===== config.mk =====
export PLATFORM = asap7
export DESIGN_NAME = mult_issue_scheduler
export DESIGN_NICKNAME = d
export VERILOG_FILES = /design/src/rtl/mult_sched_pkg.sv /design/src/rtl/mult_inflight_pipe.sv /design/src/rtl/mult_issue_scheduler.sv
export SDC_FILE = /design/constraint.sdc
export NUM_CORES = 1
export LEC_CHECK = 0
export ABC_AREA = 1
export BUFFER_PORTS_ARGS = -buffer_cell BUFx4_ASAP7_75t_R
export CORE_UTILIZATION = 45
export CORNER = TC
export CTS_CLUSTER_DIAMETER = 10
export DETAILED_ROUTE_END_ITERATION = 12
export PLACE_DENSITY = 0.71
export SLEW_MARGIN = 20
export SYNTH_ARGS = -nofsm -noshare
export SYNTH_HDL_FRONTEND = slang
export SYNTH_SLANG_ARGS = --single-unit

===== constraint.sdc =====
# times in ps, capacitances in fF
create_clock -name clk -period 480 [get_ports clk]
set_input_delay 0 -clock clk [delete_from_list [all_inputs] [get_ports clk]]
set_output_delay 0 -clock clk [all_outputs]
set_load 5 [all_outputs]

===== src/rtl/mult_sched_pkg.sv =====
// -----------------------------------------------------------------------------
// mult_sched_pkg
//   Shared types for the multiply issue scheduler:
//     state_e     - scheduler FSM states (idle / running / draining)
//     inflight_t  - one multiplier pipeline slot: valid flag + destination reg
//   REG_ADDR_WIDTH_DEF is the register address width carried by inflight_t;
//   the scheduler's REG_ADDR_WIDTH parameter defaults to it and must match it.
// -----------------------------------------------------------------------------
package mult_sched_pkg;

  localparam int REG_ADDR_WIDTH_DEF = 4;

  typedef enum logic [1:0] {
    S_IDLE  = 2'd0,
    S_RUN   = 2'd1,
    S_DRAIN = 2'd2
  } state_e;

  typedef struct packed {
    logic                          valid;
    logic [REG_ADDR_WIDTH_DEF-1:0] dst;
  } inflight_t;

endpackage


===== src/rtl/mult_inflight_pipe.sv =====
// -----------------------------------------------------------------------------
// mult_inflight_pipe
//   Tracks every issued multiply through the fixed-latency multiplier and
//   keeps the per-register pending scoreboard.
//   Ports:
//     clk, rst      clock, synchronous active-high reset (drops all entries)
//     issue_valid   a command is issued this cycle
//     issue_dst     destination register of the issued command
//     wb_valid      the oldest entry leaves the multiplier this cycle
//     wb_dst        destination register of that entry
//     pend          one bit per register: a product for it is still in flight
//     empty         no entry valid anywhere in the pipe
//   Timing: an entry issued in cycle T sits in stage k during cycle T+1+k and
//   is reported on wb_* in cycle T+MULT_LAT. pend[dst] rises at T+1 and falls
//   at T+MULT_LAT+1.
// -----------------------------------------------------------------------------
module mult_inflight_pipe
  import mult_sched_pkg::*;
#(
  parameter int REG_ADDR_WIDTH = REG_ADDR_WIDTH_DEF,
  parameter int MULT_LAT       = 3
) (
  input  logic                        clk,
  input  logic                        rst,
  input  logic                        issue_valid,
  input  logic [REG_ADDR_WIDTH-1:0]   issue_dst,
  output logic                        wb_valid,
  output logic [REG_ADDR_WIDTH-1:0]   wb_dst,
  output logic [(1<<REG_ADDR_WIDTH)-1:0] pend,
  output logic                        empty
);

  localparam int NUM_REGS = 1 << REG_ADDR_WIDTH;

  inflight_t              stage_reg [MULT_LAT];
  logic [MULT_LAT-1:0]    stage_valid;
  logic [NUM_REGS-1:0]    pend_reg;
  logic [NUM_REGS-1:0]    pend_next;

  // Shift register: stage 0 captures the issue, the last stage is the
  // write-back slot. Entries never stall, so the latency is exact.
  always_ff @(posedge clk) begin
    if (rst) begin
      for (int i = 0; i < MULT_LAT; i++) begin
        stage_reg[i] <= '0;
      end
    end else begin
      stage_reg[0].valid <= issue_valid;
      stage_reg[0].dst   <= REG_ADDR_WIDTH_DEF'(issue_dst);
      for (int i = 1; i < MULT_LAT; i++) begin
        stage_reg[i] <= stage_reg[i-1];
      end
    end
  end

  genvar gi;
  generate
    for (gi = 0; gi < MULT_LAT; gi++) begin : g_stage_valid
      assign stage_valid[gi] = stage_reg[gi].valid;
    end
  endgenerate

  assign wb_valid = stage_reg[MULT_LAT-1].valid;
  assign wb_dst   = REG_ADDR_WIDTH'(stage_reg[MULT_LAT-1].dst);
  assign empty    = ~|stage_valid;

  // Clear before set: the issue side never targets a register that is still
  // pending, so the order only matters for readability, but setting last
  // keeps a fresh issue authoritative.
  always_comb begin
    pend_next = pend_reg;
    if (wb_valid) begin
      pend_next[wb_dst] = 1'b0;
    end
    if (issue_valid) begin
      pend_next[issue_dst] = 1'b1;
    end
  end

  always_ff @(posedge clk) begin
    if (rst) begin
      pend_reg <= '0;
    end else begin
      pend_reg <= pend_next;
    end
  end

  assign pend = pend_reg;

endmodule


===== src/rtl/mult_issue_scheduler.sv =====
// -----------------------------------------------------------------------------
// mult_issue_scheduler
//   Sequences a register file + fixed-latency multiplier datapath.
//   Multiply commands (dst = src1 * src2) drive the register read ports in the
//   accept cycle; the product is written back MULT_LAT cycles later through the
//   single write port (w_sel=1). Host writes share that port and always lose
//   to a write-back. A per-register pending scoreboard blocks RAW/WAW hazards.
//   Ports:
//     clk, rst                       clock, synchronous active-high reset
//     cmd_valid/ready, cmd_dst/src1/src2   multiply command handshake
//     host_wr_valid/ready, host_wr_addr/data  host register write handshake
//     drain_req / drain_done         stop taking commands / pulse when empty
//     busy                           any multiply in flight
//     retire_cnt                     write-backs completed (wrapping)
//     r_valid1/2, r_addr1/2          register file read ports
//     w_valid, w_sel, w_addr, w_data register file write port
//                                    (w_sel=1 selects multiplier output)
// -----------------------------------------------------------------------------
module mult_issue_scheduler
  import mult_sched_pkg::*;
#(
  parameter int REG_ADDR_WIDTH = REG_ADDR_WIDTH_DEF,
  parameter int REG_DATA_WIDTH = 16,
  parameter int MULT_LAT       = 3,
  parameter int CNT_WIDTH      = 16
) (
  input  logic                      clk,
  input  logic                      rst,
  input  logic                      cmd_valid,
  output logic                      cmd_ready,
  input  logic [REG_ADDR_WIDTH-1:0] cmd_dst,
  input  logic [REG_ADDR_WIDTH-1:0] cmd_src1,
  input  logic [REG_ADDR_WIDTH-1:0] cmd_src2,
  input  logic                      host_wr_valid,
  output logic                      host_wr_ready,
  input  logic [REG_ADDR_WIDTH-1:0] host_wr_addr,
  input  logic [REG_DATA_WIDTH-1:0] host_wr_data,
  input  logic                      drain_req,
  output logic                      drain_done,
  output logic                      busy,
  output logic [CNT_WIDTH-1:0]      retire_cnt,
  output logic                      r_valid1,
  output logic [REG_ADDR_WIDTH-1:0] r_addr1,
  output logic                      r_valid2,
  output logic [REG_ADDR_WIDTH-1:0] r_addr2,
  output logic                      w_valid,
  output logic                      w_sel,
  output logic [REG_ADDR_WIDTH-1:0] w_addr,
  output logic [REG_DATA_WIDTH-1:0] w_data
);

  localparam int NUM_REGS = 1 << REG_ADDR_WIDTH;

  state_e                      state_reg;
  state_e                      state_next;
  logic                        cmd_accept;
  logic                        host_accept;
  logic                        wb_valid;
  logic [REG_ADDR_WIDTH-1:0]   wb_dst;
  logic [NUM_REGS-1:0]         pend;
  logic                        pipe_empty;
  logic [CNT_WIDTH-1:0]        retire_cnt_reg;

  mult_inflight_pipe #(
    .REG_ADDR_WIDTH (REG_ADDR_WIDTH),
    .MULT_LAT       (MULT_LAT)
  ) u_pipe (
    .clk         (clk),
    .rst         (rst),
    .issue_valid (cmd_accept),
    .issue_dst   (cmd_dst),
    .wb_valid    (wb_valid),
    .wb_dst      (wb_dst),
    .pend        (pend),
    .empty       (pipe_empty)
  );

  // Handshakes. Held low while reset is asserted so nothing is issued into a
  // pipe that is being cleared. Checking dst as well as both sources covers
  // WAW and the dst==src case with the same test.
  assign cmd_ready = !rst && (state_reg != S_DRAIN) &&
                     !pend[cmd_src1] && !pend[cmd_src2] && !pend[cmd_dst];
  assign host_wr_ready = !rst && !wb_valid && !pend[host_wr_addr];

  assign cmd_accept  = cmd_valid && cmd_ready;
  assign host_accept = host_wr_valid && host_wr_ready;

  // FSM. drain_req takes priority over a simultaneous accept; an op accepted
  // in that same cycle is simply part of what the drain waits for.
  always_comb begin
    state_next = state_reg;
    case (state_reg)
      S_IDLE: begin
        if (drain_req) begin
          state_next = S_DRAIN;
        end else if (cmd_accept) begin
          state_next = S_RUN;
        end
      end
      S_RUN: begin
        if (drain_req) begin
          state_next = S_DRAIN;
        end else if (pipe_empty && !cmd_accept) begin
          state_next = S_IDLE;
        end
      end
      S_DRAIN: begin
        if (pipe_empty) begin
          state_next = S_IDLE;
        end
      end
      default: state_next = S_IDLE;
    endcase
  end

  always_ff @(posedge clk) begin
    if (rst) begin
      state_reg <= S_IDLE;
    end else begin
      state_reg <= state_next;
    end
  end

  // Pulses exactly once: the cycle DRAIN sees an empty pipe it also leaves.
  assign drain_done = (state_reg == S_DRAIN) && pipe_empty;
  assign busy       = !pipe_empty;

  always_ff @(posedge clk) begin
    if (rst) begin
      retire_cnt_reg <= '0;
    end else if (wb_valid) begin
      retire_cnt_reg <= retire_cnt_reg + CNT_WIDTH'(1);
    end
  end

  assign retire_cnt = retire_cnt_reg;

  // Read ports: operands are fetched in the accept cycle itself.
  assign r_valid1 = cmd_accept;
  assign r_valid2 = cmd_accept;
  assign r_addr1  = cmd_accept ? cmd_src1 : '0;
  assign r_addr2  = cmd_accept ? cmd_src2 : '0;

  // Write port: write-back has priority; host_accept is already false in a
  // write-back cycle, so the two never overlap.
  always_comb begin
    w_valid = 1'b0;
    w_sel   = 1'b0;
    w_addr  = '0;
    w_data  = '0;
    if (wb_valid) begin
      w_valid = 1'b1;
      w_sel   = 1'b1;
      w_addr  = wb_dst;
    end else if (host_accept) begin
      w_valid = 1'b1;
      w_addr  = host_wr_addr;
      w_data  = host_wr_data;
    end
  end

endmodule


# Yosys cells after proc, flatten, opt, wreduce, memory -nomap -nowiden
# Memories as Yosys holds them, arrays and structs flattened.
# Cells that the tools add are included.
[op_classes]
add_sub_neg = 1
n_mul = 0
div_mod_pow = 0
n_lt_le_gt_ge = 7
n_eq_ne = 6
n_shift = 0
n_mux = 36
bitwise_logic = 7
reduce_logical = 23
[op_table]
columns = ["op", "count"]
rows = [
  ["$mux W16", 4],
  ["$lt A4 B5 Y1 const B", 5],
  ["$mux W4", 5],
  ["$add A16 B1 Y16 const B", 1],
  ["$and A16 B16 Y16", 1],
  ["$bmux W1 S4", 4],
  ["$not A16 Y16", 1],
  ["$or A16 B16 Y16", 1],
  ["$mux W1", 13],
  ["$logic_and A1 B1 Y1", 12],
  ["$mux W2", 5],
  ["$mux W5", 2],
  ["$demux W1 S4", 2],
  ["$ge A4 B1 Y1 const B", 2],
  ["$logic_not A1 Y1", 8],
  ["$ne A3 B3 Y1 const B", 2],
  ["$pmux W2 S3", 1],
  ["$ne A2 B2 Y1 const B", 2],
  ["$or A1 B1 Y1", 4],
  ["$reduce_and A3 Y1", 1],
  ["$reduce_or A3 Y1", 1],
  ["$eq A2 B1 Y1 const B", 1],
  ["$eq A2 B2 Y1 const B", 1],
  ["$logic_not A2 Y1", 1],
]
[totals]
ff_bits = 34
latch_bits = 0
ramBits = 15
rom_bits = 0
input_bits = 37
out_inout_bits = 52
word_cells = 84
mem_count = 1
[memory_table]
columns = ["memory", "depth", "width", "rd", "rd_clocked_by_memory_dff", "write_ports", "line_no", "source"]
rows = [
  ["u_pipe.stage_reg", 3, 5, 3, 0, 3, "mult_inflight_pipe.sv:35", "inflight_t stage_reg [MULT_LAT];"],
]

# Logic depth before layout (Yosys ltp)
# Gate-level depths: netlist (run 1).
[depth]
word_depth = 12
ltp_mapped = 12
ltp_nobuf = 11

# Cells and area by module
# Synthesis (run 1) repeated with hierarchy kept, for this count alone.
[hier_totals]
cells_unflattened = 455
hier_area_um2 = 53.479
[by_module_without_submodules]
columns = ["mod", "n_inst", "cells_per_inst", "area_each_um2"]
rows = [
  ["mult_issue_scheduler", 1, 301, 33.184],
  ["mult_inflight_pipe", 1, 154, 20.295],
]

# Least setup slack after synthesis (run 1)
# No wires, ideal clock.
[synth_path]
path_type = "flip-flop to flip-flop"
start = "register retire_cnt_reg[0], in the netlist retire_cnt[0]"
end = "register retire_cnt_reg[9], in the netlist retire_cnt[9]"
setup_ps = 19.2
t_arrival_ps = 259.4
t_required_ps = 460.8
slack_ps = 201.4
path_stages_with_launch = 11
period_less_slack_ps = 278.6
path_cell_list = "DFFHQNx1 > NOR2x1 > AND2x2 > NAND2x1 > NOR2x1 > NAND2x1 > NOR2x1 > NAND2x1 > OR3x1 > AOI21x1 > OA21x2"
[synth_via]
elab_chain_len = 1
[synth_lines]
columns = ["item", "line_no", "source"]
rows = [
  ["start: declaration", "mult_issue_scheduler.sv:62", "logic [CNT_WIDTH-1:0] retire_cnt_reg;"],
  ["start signal: assignment", "mult_issue_scheduler.sv:132", "retire_cnt_reg <= retire_cnt_reg + CNT_WIDTH'(1);"],
  ["$add A16 B1 Y16", "mult_issue_scheduler.sv:132", ""],
]
# Every way passes these cells.
# A chain may end at the register's enable or synchronous reset.

# Final worst setup path (run 1)
[layout_path]
start = "register u_pipe.pend_reg[15], in the netlist u_pipe.pend[15]"
end = "output port w_addr[0]"
[layout_via]
elab_chain_len = 7
[layout_lines]
columns = ["item", "line_no", "source"]
rows = [
  ["start: declaration", "mult_inflight_pipe.sv:37", "logic [NUM_REGS-1:0] pend_reg;"],
  ["start signal: assignment", "mult_inflight_pipe.sv:84", "pend_reg <= pend_next;"],
  ["$bmux W1 S4", "mult_issue_scheduler.sv:83", "assign host_wr_ready = !rst && !wb_valid && !pend[host_wr_addr];"],
  ["$mux W1 (implied by the code)", "mult_issue_scheduler.sv:83", ""],
  ["$logic_not A1 Y1", "mult_issue_scheduler.sv:83", ""],
  ["$logic_and A1 B1 Y1", "mult_issue_scheduler.sv:83", ""],
  ["$logic_and A1 B1 Y1", "mult_issue_scheduler.sv:86", "assign host_accept = host_wr_valid && host_wr_ready;"],
  ["$mux W4", "mult_issue_scheduler.sv:155", "end else if (host_accept) begin"],
  ["$mux W4", "mult_issue_scheduler.sv:151", "if (wb_valid) begin"],
  ["end: declaration", "mult_issue_scheduler.sv:48", "output logic [REG_ADDR_WIDTH-1:0] w_addr,"],
]
# Every way passes these cells. The select of a mux whose other input is x is not followed.

==> results.json, run 1 <==
{
  "power_leakage_nw": 57.0,
  "core_um2": 107,
  "setup_violations": 0,
  "ys_types": 28,
  "grt_pass1_wl_mm": 1.64,
  "cp_common_cell": "AO21x1",
  "port_buffers": 88,
  "startpoint_type": "register",
  "worstPathArrival_ps": 401,
  "synthFlopType": "DFFHQNx1",
  "grt-ovfl-total": 0,
  "grt_pass1_vias": 3535,
  "yosys_warnings": 2,
  "synth-seq-area-share_pct": 29.0,
  "clkSinkCount": 49,
  "synthTopCellsByArea": "DFFHQNx1 29%, NOR2x1 9.2%, AOI21x1 8.5%, OAI21x1 8.5%, AO21x1 8.3%",
  "path_buf_inv": 1,
  "stdcell_count": 604,
  "cts_max_path_buffers": 2,
  "dpl_cell_area_um2": 58.3,
  "start_util_pct": 46.2,
  "syn_area_um2": 49.4,
  "synthArstFlopShare_pct": 0,
  "synth_area_per_cell_um2": 0.112,
  "cts_setup_buffers": 0,
  "numCtsBuffers": 5,
  "worstSetupEndpointType": "output port",
  "synth_top_cell_by_area": "DFFHQNx1",
  "cts_root_buf": "BUFx2",
  "syn-num-nets": 478,
  "critPathRequiredTime_ps": 480,
  "r2r_setup_slack_ps": 131,
  "rsz0062_at_grt": "false",
  "grt_max_degree": 44,
  "path_cells": "AO21x1 -> AO21x1 -> NAND2x1 -> OAI21x1 -> AO21x1 -> AND3x1 -> NAND2x1 -> OAI21x1 -> BUFx4",
  "syn_inst": 441,
  "dp_hpwl_um": 806,
  "chipHeight_um": 12.5,
  "antenna_cells": 0,
  "drtPass1Iterations": 4,
  "ir_drop_mv": 2.15,
  "nNetsFinal": 564,
  "cap_viol_max_count": 0,
  "dp_cells": 585,
  "period_share_pct": 83.6,
  "p_total_mw": 0.254,
  "place.gp.congestion": 0.544,
  "hold_violations": 0,
  "max_stage_delay_ps": 77,
  "max-slew-margin-rel_pct": 54.0,
  "fillers": 601,
  "drc": 0,
  "fin_worst_skew_ps": 6.33,
  "crit_family": "simple AND/OR/NAND/NOR gates",
  "io_pins": 89,
  "tns_ps": 0,
  "final_util_pct": 56.1,
  "ant_nets": 0,
  "dieWidth_um": 12.5,
  "vias": 3824,
  "yosysMostFrequentCell": "INVx1",
  "max_freq_mhz": 2490,
  "status": "finished, final reports clean",
  "wl_per_cell_um": 1.70,
  "worst_pin_slew_ps": 147,
  "grt_util_all_layers_pct": 8.03,
  "slew_viol_final": 0,
  "fin_crit_ps": 401,
  "rows": 38,
  "synth_top_area_share_pct": 29.0,
  "hold_path_class": "primary input to register",
  "drt_wl_total_mm": 1.03,
  "cts_tree": "done",
  "syn_to_final_growth_pct": 21.5,
  "worstSetupPathType": "register to output port",
  "insertion_delay_ps": 56,
  "dieArea_um2": 156,
  "crit_fanout": 18,
  "fin_area_um2": 60.0,
  "drt_iter0_markers": 34,
  "synth-seq-cells": 49,
  "h-tree-depth": 2,
  "path_clk_slew_ps": 42,
  "p_per_area_nw_per_um2": 4240,
  "viasPerCell": 6.33,
  "synthTopCellsByCount": "60 x INVx1, 52 x NOR2x1, 49 x DFFHQNx1",
  "drive_gt1_share_pct": 26.9,
  "slowest_stage": "DFFHQNx1"
}
per-layer routing:
| layer | vias up | track usage (%) | routed length, µm |
|---|---|---|---|
| M1 | 1595 | - | - |
| M2 | 1990 | 20.1 | 439 |
| M3 | 198 | 14.9 | 453 |
| M4 | 41 | 2.41 | 95 |
| M5 | 0 | 1.92 | 36 |
| M6 | 0 | 0 | 0 |
| M7 | - | 0 | 0 |
cell usage in the layout (no fill, tap or decap), types with 3 or more instances in the layout:
master | netlist | layout
BUFx4 | 0 | 88
INVx1 | 60 | 60
NOR2x1 | 52 | 52
DFFHQNx1 | 49 | 49
AO21x1 | 47 | 47
NAND2x1 | 46 | 46
OAI21x1 | 36 | 36
AOI21x1 | 36 | 36
AND3x1 | 33 | 33
OR3x1 | 19 | 19
BUFx2 | 10 | 17
AND2x2 | 12 | 12
INVx2 | 5 | 5
OA21x2 | 5 | 5
OR2x2 | 4 | 4
AND4x1 | 3 | 3
worst paths after layout:
| check | cells after the start | endpoint | from |
|---|---|---|---|
| setup / recovery | 9 | w_addr[0] | u_pipe.pend[15] |
| hold / removal | 5 | u_pipe.stage_reg[0][2] | cmd_dst[2] |
| setup reg to reg | 9 | retire_cnt[8] | u_pipe.stage_reg[0][14] |
| hold reg to reg | 1 | u_pipe.stage_reg[0][6] | u_pipe.stage_reg[0][1] |
worst register-to-register path, stage by stage (launching register included):
cell and delay [ps]:
DFFHQNx1 105, NOR2x1 45, AND2x2 34, NAND2x1 20, NOR2x1 19, NAND2x1 23
NOR2x1 20, NAND2x1 22, OR3x1 27, AND3x1 27
logic make-up (layout without fill, tap and decap cells):
logic type	Yosys count	after routing	share of synthesized area, %
and+or+nand+nor	174	174	31.9
AOI/OAI and AO/OA	127	127	27.3
buffers and inverters	89	176	11.2
DFF	49	49	29.0
xor gates and xnor gates	2	2	0.650
timing repair:
action                    CTS  global route
resized for setup           0             0
hold endpoints to repair   26             1
hold buffers               10             1
where the power goes:
group / switching, mW / internal (mW) / leakage (nW)
combinational: 0.0367 / 0.0264 / 45.2
clock: 0.0363 / 0.0301 / 1.02
sequential: 0.00243 / 0.122 / 10.8
area by class of cell:
type / count / area (µm²) / share of cell area (%)
Clock buffer: 8 / 0.846 / 1.41
Timing Repair Buffer: 100 / 9.87 / 16.5
Inverter: 68 / 3.22 / 5.37
Multi-Input combinational cell: 303 / 29.5 / 49.2
Tap cell: 76 / 2.22 / 3.69
Sequential cell: 49 / 14.3 / 23.8
per-stage QoR:
stage | hold WS [ps] | worst slack, ps
floorplan | 6.31 | 201
global placement | 36.8 | 133
detailed placement | 36.8 | 129
CTS | 0.00359 | 75.8
global route | 1.23 | 59.8
finish | 1.66 | 78.7
No activity file was read; power rests on OpenSTA's default activity.
==> run 2, diff against run 1 <==
--- a/config.mk
+++ b/config.mk
@@ -5,13 +5,13 @@
 export SDC_FILE = /design/constraint.sdc
 export NUM_CORES = 1
 export LEC_CHECK = 0
-export ABC_AREA = 1
+export ABC_AREA = 0
 export BUFFER_PORTS_ARGS = -buffer_cell BUFx4_ASAP7_75t_R
 export CORE_UTILIZATION = 45
 export CORNER = TC
 export CTS_CLUSTER_DIAMETER = 10
 export DETAILED_ROUTE_END_ITERATION = 12
-export PLACE_DENSITY = 0.71
+export PLACE_DENSITY = 0.74
 export SLEW_MARGIN = 20
 export SYNTH_ARGS = -nofsm -noshare
 export SYNTH_HDL_FRONTEND = slang
==> constraint.sdc (replaced) <==
# times in ps, capacitances in fF
create_clock -name clk -period 344 [get_ports clk]
set_input_delay 0 -clock clk [delete_from_list [all_inputs] [get_ports clk]]
set_output_delay 0 -clock clk [all_outputs]
set_load 5 [all_outputs]
==> run 2 against run 1 <==
The flow now finishes with violations (negative setup slack). Combinational power is 54% higher. Critical endpoint is now r_addr1[1]. Die area is 7.4% lower. Sequential cell count stayed put. Clock skew is 0.67 ps higher. Synthesized area is 8.8% lower. Sequential share of layout area is 0.57 points lower. Register-to-register slack worse by 120 ps. Clock-buffer cell count is 2 lower. Sequential power is 38% higher. First-iteration DRC count grew to 4.4 times the previous value. Total power is 46% higher.
==> results.json, run 2 <==
{
  "nNetsFinal": 554,
  "antenna_cells": 0,
  "grt_util_all_layers_pct": 8.82,
  "m2Wirelength_um": 435,
  "drt_wl_total_mm": 1.10,
  "fin_area_um2": 61.6,
  "hold_path_class": "primary input to register",
  "clockPowerShare_pct": 27.4,
  "p_per_area_nw_per_um2": 6030,
  "syn_to_final_growth_pct": 36.8,
  "viasPerCell": 6.61,
  "synth_top_area_share_pct": 31.7,
  "yosysMostFrequentCell": "INVx1",
  "drtPass1Iterations": 4,
  "internal_power_mw": 0.264,
  "synth-simple-area-share_pct": 34.6,
  "status": "complete, but fails checks",
  "insertion_delay_ps": 60,
  "fin_crit_ps": 370,
  "ant_nets": 0,
  "crit_fanout": 8,
  "ys_types": 32,
  "critPathRequiredTime_ps": 344,
  "synth-compound-area-share_pct": 21.3,
  "synthFlopType": "DFFHQNx1",
  "rsz0062_at_grt": "true",
  "setup_violations": 32,
  "worstSetupEndpointType": "output port",
  "synthArstFlopShare_pct": 0,
  "startpoint_type": "register",
  "power_frac_comb_pct": 26.2,
  "synth_top_cell_by_area": "DFFHQNx1",
  "period_share_pct": 108,
  "synth-seq-area-share_pct": 31.7,
  "highest_layer": "M5",
  "worstSetupPathType": "register to output port",
  "core_um2": 96.6,
  "hold_start": "drain_req",
  "worstPathArrival_ps": 370,
  "dr_wl_m3_um": 531,
  "dpl_cell_area_um2": 54.9,
  "grt_pass1_wl_mm": 1.70,
  "h-tree-depth": 2,
  "dieArea_um2": 144,
  "ir_drop_mv": 2.79,
  "drc": 0,
  "clkSinkCount": 49,
  "power_leakage_nw": 66.6,
  "swShare_pct": 28.9,
  "synthTopCellsByArea": "DFFHQNx1 32%, NAND2x1 7.6%, AND3x1 7.2%, OA211x2 7.0%, NOR2x1 6.8%",
  "dp_cells": 542,
  "io_pins": 89,
  "synthAdderAreaFrac_pct": 0,
  "grt-ovfl-total": 0,
  "synth-seq-cells": 49,
  "timing.final.ws_setup_ps": -26.0,
  "critPathLaunch": "u_pipe.pend[15]",
  "p_total_mw": 0.371,
  "fin_worst_skew_ps": 7.00,
  "drt_iter0_markers": 148,
  "layout_common_cells": "68 x INVx1, 56 x BUFx4, 47 x DFFHQNx1",
  "m4_length_um": 101,
  "synth-xor-area-share_pct": 1.10,
  "path_clk_slew_ps": 45,
  "synth_area_per_cell_um2": 0.114,
  "worst_pin_slew_ps": 78.2,
  "cap_viol_max_count": 0,
  "seqPwrFrac_pct": 46.4,
  "post-place-ws_ps": 25.4,
  "chipHeight_um": 12,
  "cts_tree": "done",
  "grt_pass1_vias": 3517,
  "numCtsBuffers": 5,
  "cts_root_buf": "BUFx2",
  "grt_max_degree": 29,
  "max-slew-margin-rel_pct": 75.6,
  "wl_per_cell_um": 1.87,
  "synthTopCellsByCount": "68 x INVx1, 49 x DFFHQNx1, 39 x NAND2x1",
  "syn_inst": 396,
  "power_switching_mw": 0.107,
  "drive_gt1_share_pct": 43.5,
  "place.gp.congestion": 0.541,
  "stdcell_count": 589,
  "rows": 36,
  "whs_ps": 3.10,
  "yosys_warnings": 2,
  "slew_viol_final": 0,
  "vias": 3895,
  "synth_comb_area_leader": "simple AND/OR/NAND/NOR gates",
  "violations": "negative setup slack",
  "cts_max_path_buffers": 2,
  "max_freq_mhz": 2700,
  "r2r_start": "u_pipe.pend[15]",
  "fillers": 505,
  "port_buffers": 88,
  "syn_area_um2": 45.0,
  "syn-num-nets": 433,
  "dieWidth_um": 12,
  "mostFrequentLayoutCell": "INVx1",
  "dp_hpwl_um": 789,
  "hold_violations": 0,
  "start_util_pct": 46.6
}
==> run 2: cell types whose count changed after synthesis, moves of 7 or more <==
cell and delta:
AO21x1 -24, INVx1 +8, AOI211x1 +10, AOI21x1 -36
NAND2x1 -7, OAI21x1 -35, NOR2x1 -17, AND2x2 +19
OA211x2 +27
==> run 2: layout make-up <==
| class | instances | area [µm²] | area share (%) |
|---|---|---|---|
| Clock inverter | 1 | 0.102 | 0.166 |
| Clock buffer | 6 | 0.802 | 1.30 |
| Multi-Input combinational cell | 256 | 26.3 | 42.7 |
| Tap cell | 72 | 2.10 | 3.41 |
| Sequential cell | 49 | 14.3 | 23.3 |
| Timing Repair Buffer | 137 | 15.0 | 24.4 |
| Inverter | 68 | 2.97 | 4.83 |
==> run 2: layer usage <==
layer	vias to the layer above	GRT usage, %
M7	-	0
M2	2058	21.4
M1	1557	-
M4	41	1.90
M6	0	0
M5	0	2.72
M3	239	17.0
==> run 2: through the flow <==
stage | TNS [ps] | util [%]
CTS | -422 | 62.2
floorplan | 0 | -
global placement | 0 | 56.8
finish | -605 | 63.8
global route | -904 | 63.8
detailed placement | 0 | 56.8
==> run 2: power groups by stage <==
stage	registers [mW]	logic (mW)	clock network (mW)
2_1_floorplan	0.180	0.0568	0
3_3_place_gp	0.181	0.0808	0
3_5_place_dp	0.181	0.0810	0
4_1_cts	0.172	0.0912	0.102
5_1_grt	0.173	0.101	0.107
6_report	0.172	0.0972	0.102
==> run 2: logic make-up after synthesis <==
group / count (synthesis)
AND/OR/NAND/NOR: 175
buffers and inverters: 91
AO/OA/AOI/OAI: 78
flip-flops: 49
XOR/XNOR: 3
==> run 2: repair_timing <==
action | CTS | global route
cloned | 0 | 1
setup endpoints to repair | 32 | 32
setup buffers | 19 | 3
pin swaps | 9 | 13
resized for setup | 62 | 23
hold endpoints to repair | 31 | 2
hold buffers | 15 | 2
==> run 2: critical path: stages (launching register included) <==
cell      delay, ps
DFFHQNx1         69
BUFx3            25
NAND2x1           9
OA211x2          38
OA211x2          33
AOI211x1         21
AND4x2           45
BUFx6f           22
AND3x1           28
BUFx6f           21
==> run 2: worst paths after layout <==
check	cells past startpoint	end	slack (ps)
max reg2reg	9	u_pipe.pend[6]	10
min	5	state_reg[0]	3
max	9	r_addr1[1]	-26
min reg2reg	1	u_pipe.stage_reg[0][8]	41
==> run 3, diff against run 2 <==
--- a/config.mk
+++ b/config.mk
@@ -6,12 +6,12 @@
 export NUM_CORES = 1
 export LEC_CHECK = 0
 export ABC_AREA = 0
-export BUFFER_PORTS_ARGS = -buffer_cell BUFx4_ASAP7_75t_R
-export CORE_UTILIZATION = 45
+export CORE_UTILIZATION = 57
 export CORNER = TC
 export CTS_CLUSTER_DIAMETER = 10
 export DETAILED_ROUTE_END_ITERATION = 12
-export PLACE_DENSITY = 0.74
+export DONT_BUFFER_PORTS = 1
+export PLACE_DENSITY = 0.79
 export SLEW_MARGIN = 20
 export SYNTH_ARGS = -nofsm -noshare
 export SYNTH_HDL_FRONTEND = slang
==> run 3 against run 2 <==
The run still ends with negative setup slack unresolved. Wire length decreased by 4.1%. Register-to-register slack worse by 6 ps. First-iteration DRC count fell by 34%. Utilization increased by 6.7 points. Via count fell by 1.8%. Non-clock buffer count is 48 lower. Sequential cell count did not move. Die area is 18% lower. Clock power shrank 21%. Total power decreased by 12%. Setup slack improved by 7.2 ps. Combinational power down 25%. Critical path type unchanged. Largest cell class unchanged.
==> results.json, run 3 (synthesis results as in run 2) <==
{
  "cts_tree": "done",
  "worstSetupEndpointType": "output port",
  "crit_fanout": 7,
  "cts_max_path_buffers": 2,
  "hold_violations": 0,
  "place.gp.congestion": 0.576,
  "power_leakage_nw": 50.7,
  "drive_gt1_share_pct": 37.4,
  "cts_root_buf": "BUFx2",
  "syn_to_final_growth_pct": 19.8,
  "rsz0062_at_grt": "true",
  "insertion_delay_ps": 60,
  "vias": 3823,
  "worst_pin_slew_ps": 98.6,
  "wl_per_cell_um": 1.98,
  "tns_ps": -374,
  "drt_wl_total_mm": 1.06,
  "dr_wl_m3_um": 499,
  "startpoint_type": "register",
  "fin_area_um2": 53.9,
  "r2r_setup_slack_ps": 5,
  "worstPathArrival_ps": 363,
  "rr_worst_depth": 9,
  "r2r_start": "u_pipe.pend[13]",
  "nNetsFinal": 507,
  "internal_power_mw": 0.224,
  "dieArea_um2": 119,
  "hold_start": "rst",
  "drc": 0,
  "dieWidth_um": 10.9,
  "antenna_cells": 0,
  "period_share_pct": 105,
  "hold_path_class": "primary input to register",
  "dpl_cell_area_um2": 47.5,
  "violations": "negative setup slack",
  "h-tree-depth": 2,
  "drt_iter0_markers": 98,
  "layout_common_cells": "68 x INVx1, 47 x DFFHQNx1, 45 x BUFx3",
  "grt_max_degree": 30,
  "clkSinkCount": 49,
  "mostFrequentLayoutCell": "INVx1",
  "core_um2": 76.5,
  "drtPass1Iterations": 4,
  "holdPathStages": 4,
  "cap_viol_max_count": 0,
  "io_pins": 89,
  "m2Wirelength_um": 368,
  "fin_crit_ps": 363,
  "r2r_end": "u_pipe.stage_reg[0][4]",
  "ant_nets": 0,
  "fillers": 404,
  "rows": 32,
  "grt_pass1_wl_mm": 1.67,
  "timing.final.ws_setup_ps": -18.8,
  "m4_length_um": 149,
  "path_clk_slew_ps": 53,
  "grt_pass1_vias": 3508,
  "viasPerCell": 7.15,
  "power_frac_comb_pct": 22.3,
  "slew_viol_final": 0,
  "setup_violations": 31,
  "worstSetupPathType": "register to output port",
  "critPathRequiredTime_ps": 344,
  "power_switching_mw": 0.103,
  "hold_end": "u_pipe.stage_reg[0][13]",
  "status": "complete, but fails checks",
  "chipHeight_um": 10.9,
  "seqPwrFrac_pct": 52.9,
  "max-slew-margin-rel_pct": 69.2,
  "grt_util_all_layers_pct": 10.7,
  "ir_drop_mv": 2.23,
  "max_freq_mhz": 2760,
  "grt-ovfl-total": 0,
  "dp_cells": 468,
  "numCtsBuffers": 5,
  "p_per_area_nw_per_um2": 6060,
  "clockPowerShare_pct": 24.8,
  "start_util_pct": 58.8,
  "fin_worst_skew_ps": 7.88,
  "swShare_pct": 31.5,
  "dp_hpwl_um": 748,
  "stdcell_count": 535,
  "port_buffers": 0
}
run 3: area by class of cell:
| type | count | area, µm² | share of cell area (%) |
|---|---|---|---|
| tap | 64 | 1.87 | 3.46 |
| sequential | 49 | 14.3 | 26.6 |
| clock inverter | 3 | 0.510 | 0.947 |
| timing repair buffer | 89 | 7.51 | 13.9 |
| multi-input combinational | 257 | 26.4 | 48.9 |
| clock buffer | 5 | 0.365 | 0.676 |
| inverter | 68 | 2.97 | 5.52 |
run 3: worst max path at each step:
stage	startpoint	slack, ps	to
floorplan	u_pipe.pend[7]	28	r_valid2
global placement	u_pipe.pend[7]	29	u_pipe.pend[12]
detailed placement	retire_cnt[5]	24	retire_cnt[15]
CTS	u_pipe.pend[5]	-12	w_addr[2]
global route	u_pipe.pend[13]	-27	w_valid
finish	u_pipe.pend[13]	-19	r_addr2[0]
run 3: power by group through the flow:
stage               clock network, mW  logic (mW)  registers (mW)
global route                   0.0861      0.0752           0.173
global placement                    0      0.0556           0.181
CTS                            0.0813      0.0713           0.173
finish                         0.0810      0.0727           0.173
floorplan                           0      0.0568           0.180
detailed placement                  0      0.0561           0.181
run 3: repair_timing:
item | CTS | global route
setup buffers | 19 | 1
gates cloned | 1 | 0
endpoints found under the hold margin | 49 | 1
pin swaps | 16 | 6
hold buffers | 38 | 1
endpoints found under the setup margin | 32 | 38
gates resized for setup | 12 | 9
run 3: layer usage:
layer	global-route usage [%]	vias up	part of all wire, %
M5	3.13	0	3.9
M6	0	0	0
M3	21.7	332	47
M4	3.48	50	14
M2	23.6	1973	35
M7	0	-	0
M1	-	1468	-
run 3: through the flow:
stage	power (mW)	utilization [%]	setup slack [ps]	hold slack, ps
6_report	0.326	70.4	-18.8	14.0
5_1_grt	0.334	70.4	-27.3	12.5
4_1_cts	0.325	69.9	-12.4	0.294
3_5_place_dp	0.237	62.1	24.4	0.768
3_3_place_gp	0.236	62.1	28.9	0.787
2_1_floorplan	0.237	-	27.7	6.05
run 3: critical path, cell delays in order (launching register included):
cell and delay [ps]:
DFFHQNx1 73, BUFx3 26, NAND2x1 7, OA211x2 34, OA211x2 33, AOI211x1 24, AND4x2 55, AND3x1 48
